**config.mk**
```make
export PLATFORM = ihp-sg13g2
export DESIGN_NAME = acc_addsub_unit_flat
export DESIGN_NICKNAME = d
export VERILOG_FILES = /design/src/rtl/acc_addsub_pkg.sv /design/src/rtl/acc_addsub_unit_if.sv /design/src/rtl/sat_addsub.sv /design/src/rtl/acc_addsub_unit.sv /design/src/flat_wrapper.sv
export SDC_FILE = /design/constraint.sdc
export NUM_CORES = 1
export LEC_CHECK = 0
export BUFFER_PORTS_ARGS = -buffer_cell sg13g2_buf_2
export CELL_PAD_IN_SITES_DETAIL_PLACEMENT = 0
export CELL_PAD_IN_SITES_GLOBAL_PLACEMENT = 1
export CORE_ASPECT_RATIO = 0.75
export CORE_MARGIN = 35
export CORE_UTILIZATION = 45
export CTS_CLUSTER_DIAMETER = 200
export DETAILED_ROUTE_END_ITERATION = 6
export PLACE_DENSITY = 0.9
export SYNTH_ARGS = -nofsm -noshare
export SYNTH_HDL_FRONTEND = slang
export SYNTH_HIERARCHICAL = 1
export SYNTH_SLANG_ARGS = --single-unit
```
**constraint.sdc**
```tcl
create_clock -name clk -period 4 [get_ports clk]
set_clock_uncertainty 0.15 [all_clocks]
set_input_delay 0.8 -clock clk [delete_from_list [all_inputs] [get_ports clk]]
set_output_delay 0.8 -clock clk [all_outputs]
set_load 0.1 [all_outputs]
```
**src/rtl/acc_addsub_pkg.sv**
```systemverilog
// Shared definitions for the add/subtract/accumulate unit: beat modes and the
// accepted-beat counter that sticks at its maximum.
package acc_addsub_pkg;

  typedef enum logic [1:0] {
    MODE_ADD = 2'd0,
    MODE_SUB = 2'd1,
    MODE_ACC = 2'd2,
    MODE_CLR = 2'd3
  } mode_e;

  localparam int OPS_WIDTH = 8;
  localparam logic [OPS_WIDTH-1:0] OPS_MAX = OPS_WIDTH'(255);

  function automatic logic [OPS_WIDTH-1:0] ops_inc(input logic [OPS_WIDTH-1:0] n);
    return (n == OPS_MAX) ? n : n + OPS_WIDTH'(1);
  endfunction

endpackage

```
**src/rtl/acc_addsub_unit_if.sv**
```systemverilog
// Operand/result bus of acc_addsub_unit: valid/ready input beat and a
// valid/ready output stage carrying result, accumulator, flag and beat count.
interface acc_addsub_unit_if
  import acc_addsub_pkg::*;
#(
  parameter int WIDTH     = 8,
  parameter int ACC_WIDTH = 16
);
  logic                 in_valid;
  logic                 in_ready;
  logic [WIDTH-1:0]     a;
  logic [WIDTH-1:0]     b;
  mode_e                mode;
  logic                 out_valid;
  logic                 out_ready;
  logic [WIDTH-1:0]     result;
  logic [ACC_WIDTH-1:0] acc;
  logic                 flag_c;
  logic [OPS_WIDTH-1:0] ops;

  modport master (
    output in_valid, a, b, mode, out_ready,
    input  in_ready, out_valid, result, acc, flag_c, ops
  );

  modport slave (
    input  in_valid, a, b, mode, out_ready,
    output in_ready, out_valid, result, acc, flag_c, ops
  );
endinterface

```
**src/rtl/sat_addsub.sv**
```systemverilog
// Combinational W-bit unsigned add/subtract with carry/borrow flag and an
// optional clamp to all-ones (add overflow) or zero (subtract underflow).
module sat_addsub #(
  parameter int W        = 8,
  parameter int SATURATE = 1
) (
  input  logic [W-1:0] x,
  input  logic [W-1:0] y,
  input  logic         sub,
  output logic [W-1:0] sum,
  output logic         flag
);
  logic [W:0] raw;

  // NOTE: every output gets a value before any branch so no latch is inferred.
  always_comb begin
    raw  = sub ? ({1'b0, x} - {1'b0, y}) : ({1'b0, x} + {1'b0, y});
    flag = raw[W];
    sum  = raw[W-1:0];
    if ((SATURATE != 0) && flag) begin
      sum = sub ? '0 : '1;
    end
  end
endmodule

```
**src/rtl/acc_addsub_unit.sv**
```systemverilog
// Add/subtract/accumulate unit with a single registered valid/ready output
// stage; holds result, acc and flag while the consumer stalls.
module acc_addsub_unit
  import acc_addsub_pkg::*;
#(
  parameter int WIDTH     = 8,
  parameter int ACC_WIDTH = 16,
  parameter int SATURATE  = 1
) (
  input logic              clk,
  input logic              rst,
  acc_addsub_unit_if.slave bus
);
  logic                 out_valid_q;
  logic [WIDTH-1:0]     result_q, result_d;
  logic [ACC_WIDTH-1:0] acc_q, acc_d;
  logic                 flag_q, flag_d;
  logic [OPS_WIDTH-1:0] ops_q;
  logic                 in_ready;
  logic                 accept;

  logic [WIDTH-1:0]     op_sum;
  logic                 op_flag;
  logic [ACC_WIDTH-1:0] acc_sum;
  logic                 acc_flag;

  // Ready is not gated by rst; a beat accepted during reset is simply dropped.
  assign in_ready = !out_valid_q || bus.out_ready;
  assign accept   = bus.in_valid && in_ready;

  sat_addsub #(.W(WIDTH), .SATURATE(SATURATE)) u_op (
    .x    (bus.a),
    .y    (bus.b),
    .sub  (bus.mode == MODE_SUB),
    .sum  (op_sum),
    .flag (op_flag)
  );

  sat_addsub #(.W(ACC_WIDTH), .SATURATE(SATURATE)) u_acc (
    .x    (ACC_WIDTH'(bus.a)),
    .y    (acc_q),
    .sub  (1'b0),
    .sum  (acc_sum),
    .flag (acc_flag)
  );

  always_comb begin
    result_d = op_sum;
    acc_d    = acc_q;
    flag_d   = op_flag;
    case (bus.mode)
      MODE_ACC: begin
        acc_d    = acc_sum;
        flag_d   = acc_flag;
        result_d = acc_sum[WIDTH-1:0];
      end
      MODE_CLR: begin
        acc_d    = '0;
        result_d = '0;
        flag_d   = 1'b0;
      end
      default: ;
    endcase
  end

  // NOTE: state registers use non-blocking assignments so every flop samples
  // the pre-edge values regardless of statement order.
  always_ff @(posedge clk) begin
    if (rst) begin
      out_valid_q <= 1'b0;
      result_q    <= '0;
      acc_q       <= '0;
      flag_q      <= 1'b0;
      ops_q       <= '0;
    end else if (accept) begin
      out_valid_q <= 1'b1;
      result_q    <= result_d;
      acc_q       <= acc_d;
      flag_q      <= flag_d;
      ops_q       <= ops_inc(ops_q);
    end else if (bus.out_ready) begin
      out_valid_q <= 1'b0;
    end
  end

  assign bus.in_ready  = in_ready;
  assign bus.out_valid = out_valid_q;
  assign bus.result    = result_q;
  assign bus.acc       = acc_q;
  assign bus.flag_c    = flag_q;
  assign bus.ops       = ops_q;
endmodule

```
**src/flat_wrapper.sv**
```systemverilog
// flat-port wrapper written by rule: the top's interface ports become plain ports
module acc_addsub_unit_flat import acc_addsub_pkg::*;
#(
  parameter int WIDTH     = 8,
  parameter int ACC_WIDTH = 16,
  parameter int SATURATE  = 1
)
  (clk, rst, bus_in_valid, bus_a, bus_b, bus_mode, bus_out_ready, bus_in_ready, bus_out_valid, bus_result, bus_acc, bus_flag_c, bus_ops);
  acc_addsub_unit_if #(.WIDTH(WIDTH), .ACC_WIDTH(ACC_WIDTH)) bus_i ();
  input logic clk;
  input logic rst;
  input wire logic [$bits(bus_i.in_valid)-1:0] bus_in_valid;
  input wire logic [$bits(bus_i.a)-1:0] bus_a;
  input wire logic [$bits(bus_i.b)-1:0] bus_b;
  input wire logic [$bits(bus_i.mode)-1:0] bus_mode;
  input wire logic [$bits(bus_i.out_ready)-1:0] bus_out_ready;
  output wire logic [$bits(bus_i.in_ready)-1:0] bus_in_ready;
  output wire logic [$bits(bus_i.out_valid)-1:0] bus_out_valid;
  output wire logic [$bits(bus_i.result)-1:0] bus_result;
  output wire logic [$bits(bus_i.acc)-1:0] bus_acc;
  output wire logic [$bits(bus_i.flag_c)-1:0] bus_flag_c;
  output wire logic [$bits(bus_i.ops)-1:0] bus_ops;
  assign bus_i.in_valid = bus_in_valid;
  assign bus_i.a = bus_a;
  assign bus_i.b = bus_b;
  assign bus_i.mode = bus_mode;
  assign bus_i.out_ready = bus_out_ready;
  assign bus_in_ready = bus_i.in_ready;
  assign bus_out_valid = bus_i.out_valid;
  assign bus_result = bus_i.result;
  assign bus_acc = bus_i.acc;
  assign bus_flag_c = bus_i.flag_c;
  assign bus_ops = bus_i.ops;
  acc_addsub_unit #(.WIDTH(WIDTH), .ACC_WIDTH(ACC_WIDTH), .SATURATE(SATURATE)) u_core (.clk(clk), .rst(rst), .bus(bus_i));
endmodule
```
==> Yosys cells after proc, flatten, opt, wreduce, memory -nomap -nowiden <==
Index checks and enable logic that the tools add are counted.
{ "word_totals": {"input_bits": 22, "register_bits": 34} }
{ "op_classes": {"mux": 9, "bitwise_logic": 1, "addsub": 4, "n_eq_ne": 4, "n_reduce_logical": 7} }
{ "ops": {"columns": ["op", "n"], "rows": [
  ["16-bit case mux with 2 select lines", 1],
  ["8-bit by 16-bit adder with 17-bit output", 1],
  ["16-bit two-way mux", 1],
  ["8-bit two-way mux", 2],
  ["8-bit case mux with 2 select lines", 1],
  ["8-bit by 8-bit adder with 9-bit output", 1],
  ["9-bit two-way mux", 1],
  ["8-bit by 8-bit subtractor with 9-bit output", 1],
  ["8-bit by 1-bit adder with 8-bit output (second input constant)", 1],
  ["8-bit == test (second input constant)", 1],
  ["2-bit == test (second input constant)", 2],
  ["2-bit AND reduction", 2],
  ["2-bit nonzero test", 2],
  ["2-bit by 1-bit == test with 1-bit output (second input constant)", 1],
  ["1-bit two-way mux", 2],
  ["1-bit case mux with 2 select lines", 1],
  ["1-bit logical AND", 1],
  ["1-bit logical NOT", 1],
  ["1-bit logical OR", 1],
  ["1-bit inverter", 1]
]} }

==> Longest topological paths before layout <==
Gate-level depths: netlist of run 1.
{ "depth": {"ltp_word": 4, "mapped_depth": 19, "mapped_depth_nobuf": 13} }

==> Modules after synthesis <==
Netlist of run 1, hierarchy kept.
{ "modules_own_cells": {"columns": ["module", "area_each_um2", "cells_each", "instances"], "rows": [
  ["sat_addsub at u_core.u_acc", 3681.1, 369, 1],
  ["acc_addsub_unit", 3124.4, 181, 1],
  ["sat_addsub at u_core.u_op", 1500.4, 140, 1]
]} }

==> Worst setup path after synthesis of run 1 <==
Ideal clock, no wire load.
{ "synth_timing": {"kind": "input port to flip-flop", "start": "input port bus_a[0]", "end": "register u_core.acc_q[4] (netlist: u_core/bus.acc[4])", "arrival_ns": 2.732, "n_path_buf": 5, "path_slack_ns": 0.992, "setup_ns": 0.126, "cell_stages": 18, "t_required_ns": 3.724, "cell_sequence": "buf_1 > o21ai_1 > and3_1 > a22oi_1 > a21oi_1 > a221oi_1 > buf_2 > or4_1 > a221oi_1 > or3_1 > buf_8 > and4_2 > or2_1 > buf_4 > buf_8 > o21ai_1 > nand3b_1 > a21oi_1"} }
{ "synth_via": {"elab_chain_len": 3} }
{ "synth_rtl": {"columns": ["element", "line", "rtl"], "rows": [
  ["start, declared", "flat_wrapper.sv:13", "input wire logic [$bits(bus_i.a)-1:0] bus_a;"],
  ["8-bit by 16-bit adder with 17-bit output", "sat_addsub.sv:17", "raw = sub ? ({1'b0, x} - {1'b0, y}) : ({1'b0, x} + {1'b0, y});"],
  ["16-bit two-way mux", "sat_addsub.sv:20", "if ((SATURATE != 0) && flag) begin"],
  ["named net u_core.acc_sum[4]", "acc_addsub_unit.sv:24", "logic [ACC_WIDTH-1:0] acc_sum;"],
  ["16-bit case mux with 2 select lines", "acc_addsub_unit.sv:51", "case (bus.mode)"],
  ["end signal, assigned", "acc_addsub_unit.sv:72", "acc_q <= '0;"],
  ["end signal, assigned", "acc_addsub_unit.sv:78", "acc_q <= acc_d;"],
  ["end, declared", "acc_addsub_unit.sv:16", "logic [ACC_WIDTH-1:0] acc_q, acc_d;"]
]} }
The timed path passes the listed nets, and every way through them passes these cells.
A chain may end at the register's enable or synchronous reset.

==> Final worst setup path of run 1 <==
{ "layout_timing": {"start": "input port bus_a[0]", "end": "register u_core.acc_q[5] (netlist: u_core/bus.acc[5])"} }
The elaborated chain is that of the path after synthesis.

==> impl_metrics.ini, run 1 <==
[timing]
fmax_mhz = 304
finalSetupViolCount = 0
worstMarginPinSlew_ps = 470
drv_fanout = 0
period_share = 0.821
rsz0062_at_grt = no
drv_slew = 0
hold_viol = 0
hold_slack_ps = 171
period_minus_slack_ps = 3280
relSlewSlack = 0.813
fin_tns_setup_ps = 0

[setup_path]
reg2reg_slack_ps = 960
crit_type = in -> reg
worstSetupStartpointType = input pin
rr_startpoint = u_core/bus.acc[1]
arrival_ps = 3180
endpoint_kind = register
cp.required_ps = 3890
critPathMaxFanout = 8
cp-startpoint = bus_a[0]

[floorplanning]
start_util = 0.468
die_x_um = 227
io_pins = 57
tap_cells = 0
die_area_um2 = 42600
die_y_um = 188
core_area_um2 = 17700
fp-row-count = 30

[power_and_ir_drop]
p_clk_frac = 0.191
p_sw_mw = 0.537
switching_share = 0.380
seqPwrFrac = 0.359
irDropWorstVdd_mv = 4.17
p_int_mw = 0.876
p_leak_nw = 564
power_density_nw_per_um2 = 155
power_frac_comb = 0.450

[detailed_routing]
ant_nets = 0
highest_layer = Metal4
route.detailed.drc = 0
avgRoutedWirePerCell_um = 24.8
via_per_inst = 6.40
drtPass1Iterations = 5
drt_iter0_markers = 336
totalWireLength_um = 20000
wl_metal3_um = 9220
via_count = 5159
wl_metal4_um = 822
wl_metal2_um = 9960

[synthesis]
synthXorXnorAreaFrac = 0.0961
avgSynthCellArea_um2 = 12.0
ys.flop_type = dfrbpq_1
synth_common_cells = 85 x a21oi_1, 80 x o21ai_1, 67 x nand2_1
synth_compound_area_frac = 0.243
postSynthCellCount = 690
yosysWarningCount = 6
ys_ff_latch = 34
synthDistinctLibCells = 41
synthSimpleGateAreaFrac = 0.339
synthMuxAreaShare = 0.0109
synth_comb_area_leader = simple AND/OR/NAND/NOR gates
synth_seq_area_share = 0.201
synth_area_leaders = dfrbpq_1 20%, a21oi_1 9.3%, o21ai_1 8.7%, xnor2_1 8.4%, nand2_1 5.9%
post-synth-top-count-cell = a21oi_1
synth_area_leader_cell = dfrbpq_1
synth_top_area_share = 0.201
synth.cell_area_um2 = 8310

[clock_network]
cts-hold-fix-buffers = 0
ctsRootBufferMaster = buf_8
clock-sinks = 34
post-cts-setup-buffers = 0
cts.clk_slew.worst_paths_ps = 30
cts_resized = 0
htree_levels = 3
tritoncts = built
clk_latency_ps = 170
cts_buffers = 9
clk_path_buf_depth = 2

[global_routing]
grt_pass1_wl_um = 31600
grt_overflow = 0
grt_max_degree = 38
antenna_found_initial = 0
grt_pass1_vias = 4980
grt.total_usage = 0.0607

[finish]
post-route-util = 0.514
drive_gt1_frac = 0.105
diodes = 0
area_delta_synth_final_pct = 9.81
finalNetCount = 824

[place]
dpl.hpwl_um = 16300
place.gp.congestion = 0.506
port_buffers = 56

[flow_run]
maxCapViolations = 0

[hold_path]
hold_start = u_core/bus.ops[2]
hp-class = reg -> reg

[status]
run_status = complete, no violations
[final timing paths]
kind / to / depth (start not counted)
hold reg to reg: u_core/bus.ops[2] / 2
setup reg to reg: u_core/bus.acc[5] / 16
hold / removal: u_core/bus.ops[2] / 2
setup / recovery: u_core/bus.acc[5] / 17
[kinds of logic (layout without fill, tap and decap cells)]
group | Yosys count | after routing
AOI/OAI and AO/OA | 205 | 205
xor gates and xnor gates | 55 | 55
buffers and inverters | 97 | 155
DFF | 34 | 34
muxes | 5 | 5
other | 2 | 60
and+or+nand+nor | 292 | 292
[layer usage]
metal | up-vias | track usage
Metal5 | - | 0
Metal4 | 0 | 0
Metal3 | 187 | 0.102
Metal2 | 2358 | 0.145
Metal1 | 2614 | -
[critical path: stages]
cell and delay [ps]:
buf_2 80, buf_1 150, o21ai_1 70, and3_1 100, a22oi_1 140, a21oi_1 210, a221oi_1 330, or4_1 200
a221oi_1 80, or3_1 190, buf_1 150, nand4_1 80, nand4_1 130, buf_1 170, a21oi_1 120, nand3b_1 100
a21oi_1 80
[layout by cell type, fill, tap and decap left out]
master	count
xor2_1	7
nand4_1	17
a21o_1	9
a21o_2	1
nor4_2	5
mux2_1	5
dfrbpq_1	34
or2_1	12
nand2_2	3
and3_1	6
and4_2	1
nor3_2	3
or3_1	9
nor4_1	10
and2_1	12
tiehi	34
inv_1	41
nand3b_1	21
xnor2_1	48
and4_1	9
nor2_2	3
a21oi_1	85
o21ai_1	80
nand3_1	21
nor2b_1	12
nand2_1	67
buf_8	9
nor2b_2	1
buf_1	46
nor2_1	39
a22oi_1	12
nand2b_1	16
a221oi_1	18
nor3_1	21
inv_2	3
or4_1	4
buf_2	56
tielo	26
[state kept, by name, indices dropped and copies added, names as in the netlist]
register,count
u_core/bus.result,8
u_core/bus.out_valid,1
u_core/bus.ops,8
u_core/bus.flag_c,1
u_core/bus.acc,16
[power by group through the flow]
stage               clock [mW]  sequential (mW)  combinational [mW]
floorplan                    0            0.580               0.448
global placement             0            0.511               0.607
detailed placement           0            0.511               0.618
CTS                      0.275            0.507               0.622
global route             0.286            0.510               0.700
finish                   0.270            0.507               0.637
[through the flow]
step	std cells	total power, mW	setup slack [ps]	cell area [µm²]
after floorplan	748	1.03	992	8730
after global placement	791	1.12	614	8880
after detailed placement	791	1.13	558	8880
after CTS	806	1.40	732	9120
after global routing	806	1.50	481	9120
final	806	1.41	716	9120
[cell type report]
class,instances,area (µm²)
clock buffer,9,212
clock inverter,6,32.7
fill,1118,8620
inverter,38,212
multi-input combinational,557,5720
sequential,34,1670
tie,60,435
timing repair buffer,102,842
No activity file was read; power rests on OpenSTA's default activity.
==> inputs of run 2 (changes only) <==
--- a/config.mk
+++ b/config.mk
@@ -10,10 +10,10 @@
 export CELL_PAD_IN_SITES_GLOBAL_PLACEMENT = 1
 export CORE_ASPECT_RATIO = 0.75
 export CORE_MARGIN = 35
-export CORE_UTILIZATION = 45
+export CORE_UTILIZATION = 42
 export CTS_CLUSTER_DIAMETER = 200
 export DETAILED_ROUTE_END_ITERATION = 6
-export PLACE_DENSITY = 0.9
+export PLACE_DENSITY = 0.89
 export SYNTH_ARGS = -nofsm -noshare
 export SYNTH_HDL_FRONTEND = slang
 export SYNTH_HIERARCHICAL = 1
==> constraint.sdc (replaced) <==
create_clock -name clk -period 2.9 [get_ports clk]
set_clock_uncertainty 0.15 [all_clocks]
set_input_delay 0.58 -clock clk [delete_from_list [all_inputs] [get_ports clk]]
set_output_delay 0.58 -clock clk [all_outputs]
set_load 0.1 [all_outputs]
==> run 2 against run 1 <==
Net effect: global-route usage increased by 0.089 points; critical path depth fell by 1; first-iteration DRC count shrank 9.8%; cell count increased by 2.4%; highest routed layer is now Metal5; power increased by 41%; clock power increased by 38%.
==> impl_metrics.ini, run 2 (synthesis gave the netlist of run 1 again) <==
[status]
run_status = complete, no violations

[clock_network]
htree_levels = 3
ctsRootBufferMaster = buf_8
cts.clk_slew.worst_paths_ps = 30
cts_buffers = 9
tritoncts = built
clk_latency_ps = 170
clk_path_buf_depth = 2
clock-sinks = 34
cts-hold-fix-buffers = 0

[power_and_ir_drop]
power_density_nw_per_um2 = 214
p_leak_nw = 635
switching_share = 0.380
p_clk_frac = 0.188
irDropWorstVdd_mv = 4.06
seqPwrFrac = 0.352
power_frac_comb = 0.460
p_sw_mw = 0.756
p_int_mw = 1.23

[setup_path]
critPathMaxFanout = 4
slowest_stage = or4_1
path_cells = buf_2 -> o21ai_1 -> and3_1 -> a22oi_1 -> a21oi_1 -> buf_1 -> o21ai_1 -> or4_1 -> a221oi_1 -> or3_1 -> and4_2 -> or2_1 -> buf_1 -> o21ai_1 -> nand3b_1 -> a21oi_1
endpoint_kind = register
critPathMaxStageDelay_ps = 250
arrival_ps = 2640
cp_common_cell = o21ai_1
cp.required_ps = 2790
path_delay_family = simple AND/OR/NAND/NOR gates
crit_type = in -> reg
worstSetupStartpointType = input pin
path_buf_inv = 3

[timing]
drv_slew = 0
relSlewSlack = 0.838
fin_tns_setup_ps = 0
hold_viol = 0
period_minus_slack_ps = 2750
period_share = 0.948
worstMarginPinSlew_ps = 406
finalSetupViolCount = 0
fmax_mhz = 364
drv_fanout = 0
rsz0062_at_grt = yes

[finish]
final_cell_mix = 85 x a21oi_1, 80 x o21ai_1, 67 x nand2_1, 62 x buf_2, 56 x buf_1
final_common_cell = a21oi_1
finalNetCount = 843
diodes = 0
drive_gt1_frac = 0.115
ff_latch_area_um2 = 1670
fillers = 1213
multi_input_area_um2 = 5720
largest_reg_flops = 16
post-route-util = 0.489
area_delta_synth_final_pct = 12.0

[floorplanning]
die_area_um2 = 44600
start_util = 0.437
io_pins = 57
tap_cells = 0
die_y_um = 192
die_x_um = 232
core_area_um2 = 19000
fp-row-count = 31

[detailed_routing]
avgRoutedWirePerCell_um = 25.5
totalWireLength_um = 21000
route.detailed.drc = 0
wl_metal3_um = 9610
wl_metal4_um = 849
drtPass1Iterations = 4
via_per_inst = 6.36
via_count = 5251
ant_nets = 0
drt_iter0_markers = 303
wl_metal2_um = 10500

[hold_path]
hp-class = reg -> reg

[global_routing]
grt_overflow = 0
antenna_found_initial = 0
grt_pass1_vias = 5214
grt.total_usage = 0.0616
grt_max_degree = 38
grt_pass1_wl_um = 33300

[place]
port_buffers = 56
dpl.hpwl_um = 17100
place.gp.congestion = 0.513

[flow_run]
maxCapViolations = 0
run 2: cell types whose count changed in the layout (fill, tap and decap cells not counted):
| cell | previous run | this run |
|---|---|---|
| buf_2 | 56 | 62 |
| buf_4 | 0 | 2 |
| buf_1 | 46 | 56 |
| or3_1 | 9 | 8 |
| buf_8 | 9 | 10 |
| or3_2 | 0 | 1 |
run 2: layer usage:
| metal | vias to the layer above | global-route usage | part of all wire |
|---|---|---|---|
| Metal2 | 2400 | 0.147 | 0.50 |
| Metal4 | 8 | 0.00300 | 0.040 |
| Metal1 | 2659 | - | - |
| Metal3 | 184 | 0.102 | 0.46 |
| Metal5 | - | 0 | 0.0027 |
run 2: path summary, 6_finish.rpt:
kind | from | end | slack [ps] | cells past startpoint
worst max-delay path | bus_a[0] | u_core/bus.acc[3] | 150 | 16
worst min-delay path | u_core/bus.ops[2] | u_core/bus.ops[2] | 160 | 2
worst max register to register | u_core/bus.acc[0] | u_core/bus.acc[3] | 170 | 14
worst min register to register | u_core/bus.ops[2] | u_core/bus.ops[2] | 160 | 2
run 2: worst min-delay path, delay by kind of cell, from the launching register on:
kind	cells	cell delay (ps)
AOI/OAI and AO/OA	1	50
and+or+nand+nor	1	30
DFF	1	200
run 2: area by class of cell:
type / instances / share of cell area
clock buffer: 9 / 0.0228
inverter: 38 / 0.0228
timing repair buffer: 121 / 0.110
multi-input combinational: 557 / 0.615
clock inverter: 6 / 0.00351
sequential: 34 / 0.179
tie: 60 / 0.0468
run 2: power by group through the flow:
stage	Clock, mW	Combinational (mW)	Sequential, mW
after floorplan	0	0.618	0.800
after global placement	0	0.859	0.705
after detailed placement	0	0.881	0.705
after CTS	0.378	0.887	0.700
after global routing	0.395	1.00	0.703
final	0.373	0.915	0.700
run 2: repair_timing:
item / 4_1_cts / 5_1_grt
setup buffers: 0 / 2
setup endpoints to repair: 0 / 24
resized for setup: 0 / 4
run 2: per-stage QoR:
stage               hold WS, ps  total power [mW]  cell area (µm²)  setup WS (ps)  instances
floorplan                   397              1.42             8730           93.0        748
global placement            153              1.56             9020           67.4        808
detailed placement          160              1.59             9020          -24.1        808
CTS                         167              1.96             9270           65.6        823
global route                188              2.10             9300          -14.4        825
finish                      164              1.99             9300            152        825
==> inputs of run 3 (changes only) <==
--- a/config.mk
+++ b/config.mk
@@ -14,6 +14,7 @@
 export CTS_CLUSTER_DIAMETER = 200
 export DETAILED_ROUTE_END_ITERATION = 6
 export PLACE_DENSITY = 0.89
+export RECOVER_POWER = 100
 export SYNTH_ARGS = -nofsm -noshare
 export SYNTH_HDL_FRONTEND = slang
 export SYNTH_HIERARCHICAL = 1
==> run 3 against run 2 <==
Net effect: via count down 0.40%; power down 0.37%; cell count unchanged.
==> impl_metrics.ini, run 3 (synthesis gave the netlist of run 1 again) <==
[status]
run_status = complete, no violations

[finish]
fillers = 1228
multi_input_area_um2 = 5710
finalNetCount = 843
drive_gt1_frac = 0.0691
ff_latch_area_um2 = 1670
diodes = 0
final_common_cell = buf_1
final_cell_mix = 90 x buf_1, 85 x a21oi_1, 80 x o21ai_1, 67 x nand2_1, 48 x xnor2_1
largest_reg_flops = 16
area_delta_synth_final_pct = 11.1

[timing]
drv_fanout = 0
fmax_mhz = 364
fin_ws_ps = 154
period_share = 0.947
hold_slack_ps = 163
drv_slew = 0
finalSetupViolCount = 0
hold_viol = 0
period_minus_slack_ps = 2750
worstMarginPinSlew_ps = 453
rsz0062_at_grt = yes
relSlewSlack = 0.819

[detailed_routing]
wl_metal4_um = 997
wl_metal3_um = 9650
via_count = 5230
drtPass1Iterations = 5
via_per_inst = 6.34
ant_nets = 0
avgRoutedWirePerCell_um = 25.4
wl_metal2_um = 10300
drt_iter0_markers = 290
totalWireLength_um = 21000
route.detailed.drc = 0

[floorplanning]
io_pins = 57
start_util = 0.437
die_area_um2 = 44600
die_y_um = 192
tap_cells = 0
die_x_um = 232
core_area_um2 = 19000
fp-row-count = 31

[setup_path]
endpoint_kind = register
critPathMaxFanout = 4
arrival_ps = 2640
worstSetupStartpointType = input pin
crit_type = in -> reg
cp.required_ps = 2790

[global_routing]
grt_pass1_vias = 5214
grt_overflow = 0
grt_use_metal3 = 0.102
grt_pass1_wl_um = 33300
antenna_found_initial = 0
grt-busiest-layer = Metal2
grt_max_degree = 38
use_metal2 = 0.147
grt.total_usage = 0.0616
use_metal4 = 0.00300

[place]
place.gp.congestion = 0.513
place_worst_setup_slack_ps = -24.1
dpl.hpwl_um = 17100
port_buffers = 56

[clock_network]
cts-hold-fix-buffers = 0
ctsRootBufferMaster = buf_8
cts.clk_slew.worst_paths_ps = 30
tritoncts = built
clock-sinks = 34
cts_buffers = 9
clk_latency_ps = 170
clk_path_buf_depth = 2
htree_levels = 3

[power_and_ir_drop]
p_leak_nw = 636
power_density_nw_per_um2 = 215
irDropWorstVdd_mv = 3.85

[flow_run]
maxCapViolations = 0

[hold_path]
hp-class = reg -> reg
run 3: metrics by stage:
stage | cells | area, µm² | utilization | total power [mW] | TNS, ps
floorplan | 748 | 8730 | - | 1.42 | 0
global placement | 808 | 9020 | 0.475 | 1.56 | 0
CTS | 823 | 9270 | 0.488 | 1.96 | 0
detailed placement | 808 | 9020 | 0.475 | 1.59 | -97.6
global route | 825 | 9230 | 0.485 | 2.09 | -14.4
finish | 825 | 9230 | 0.485 | 1.98 | 0
run 3: cell type report:
| type | instances | area share |
|---|---|---|
| Clock buffer | 9 | 0.0230 |
| Timing Repair Buffer | 121 | 0.104 |
| Clock inverter | 6 | 0.00354 |
| Tie cell | 60 | 0.0472 |
| Multi-Input combinational cell | 557 | 0.619 |
| Sequential cell | 34 | 0.181 |
| Inverter | 38 | 0.0226 |
run 3: final timing paths:
| kind | startpoint | end | slack [ps] | cells after the start |
|---|---|---|---|---|
| setup / recovery | bus_a[0] | u_core/bus.acc[3] | 150 | 16 |
| hold / removal | u_core/bus.ops[2] | u_core/bus.ops[2] | 160 | 2 |
| setup reg to reg | u_core/bus.acc[0] | u_core/bus.acc[3] | 180 | 14 |
| hold reg to reg | u_core/bus.ops[2] | u_core/bus.ops[2] | 160 | 2 |
run 3: report_power, final:
part	internal [mW]	switching [mW]
Clock	0.234	0.139
Sequential	0.677	0.0228
Combinational	0.314	0.594
run 3: repair_timing:
item	CTS	global route
setup endpoints to repair	0	24
setup buffers	0	2
gates resized for setup	0	4
run 3: layer usage:
layer,share of wire,up-vias
Metal5,0.0016,-
Metal4,0.048,8
Metal3,0.46,185
Metal2,0.49,2380
Metal1,-,2657
run 3: critical path: stages:
cell	delay, ps
buf_2	70
o21ai_1	40
and3_1	170
a22oi_1	130
a21oi_1	130
buf_1	140
o21ai_1	110
or4_1	240
a221oi_1	160
or3_1	170
and4_2	200
or2_1	110
buf_1	130
o21ai_1	100
nand3b_1	60
a21oi_1	90
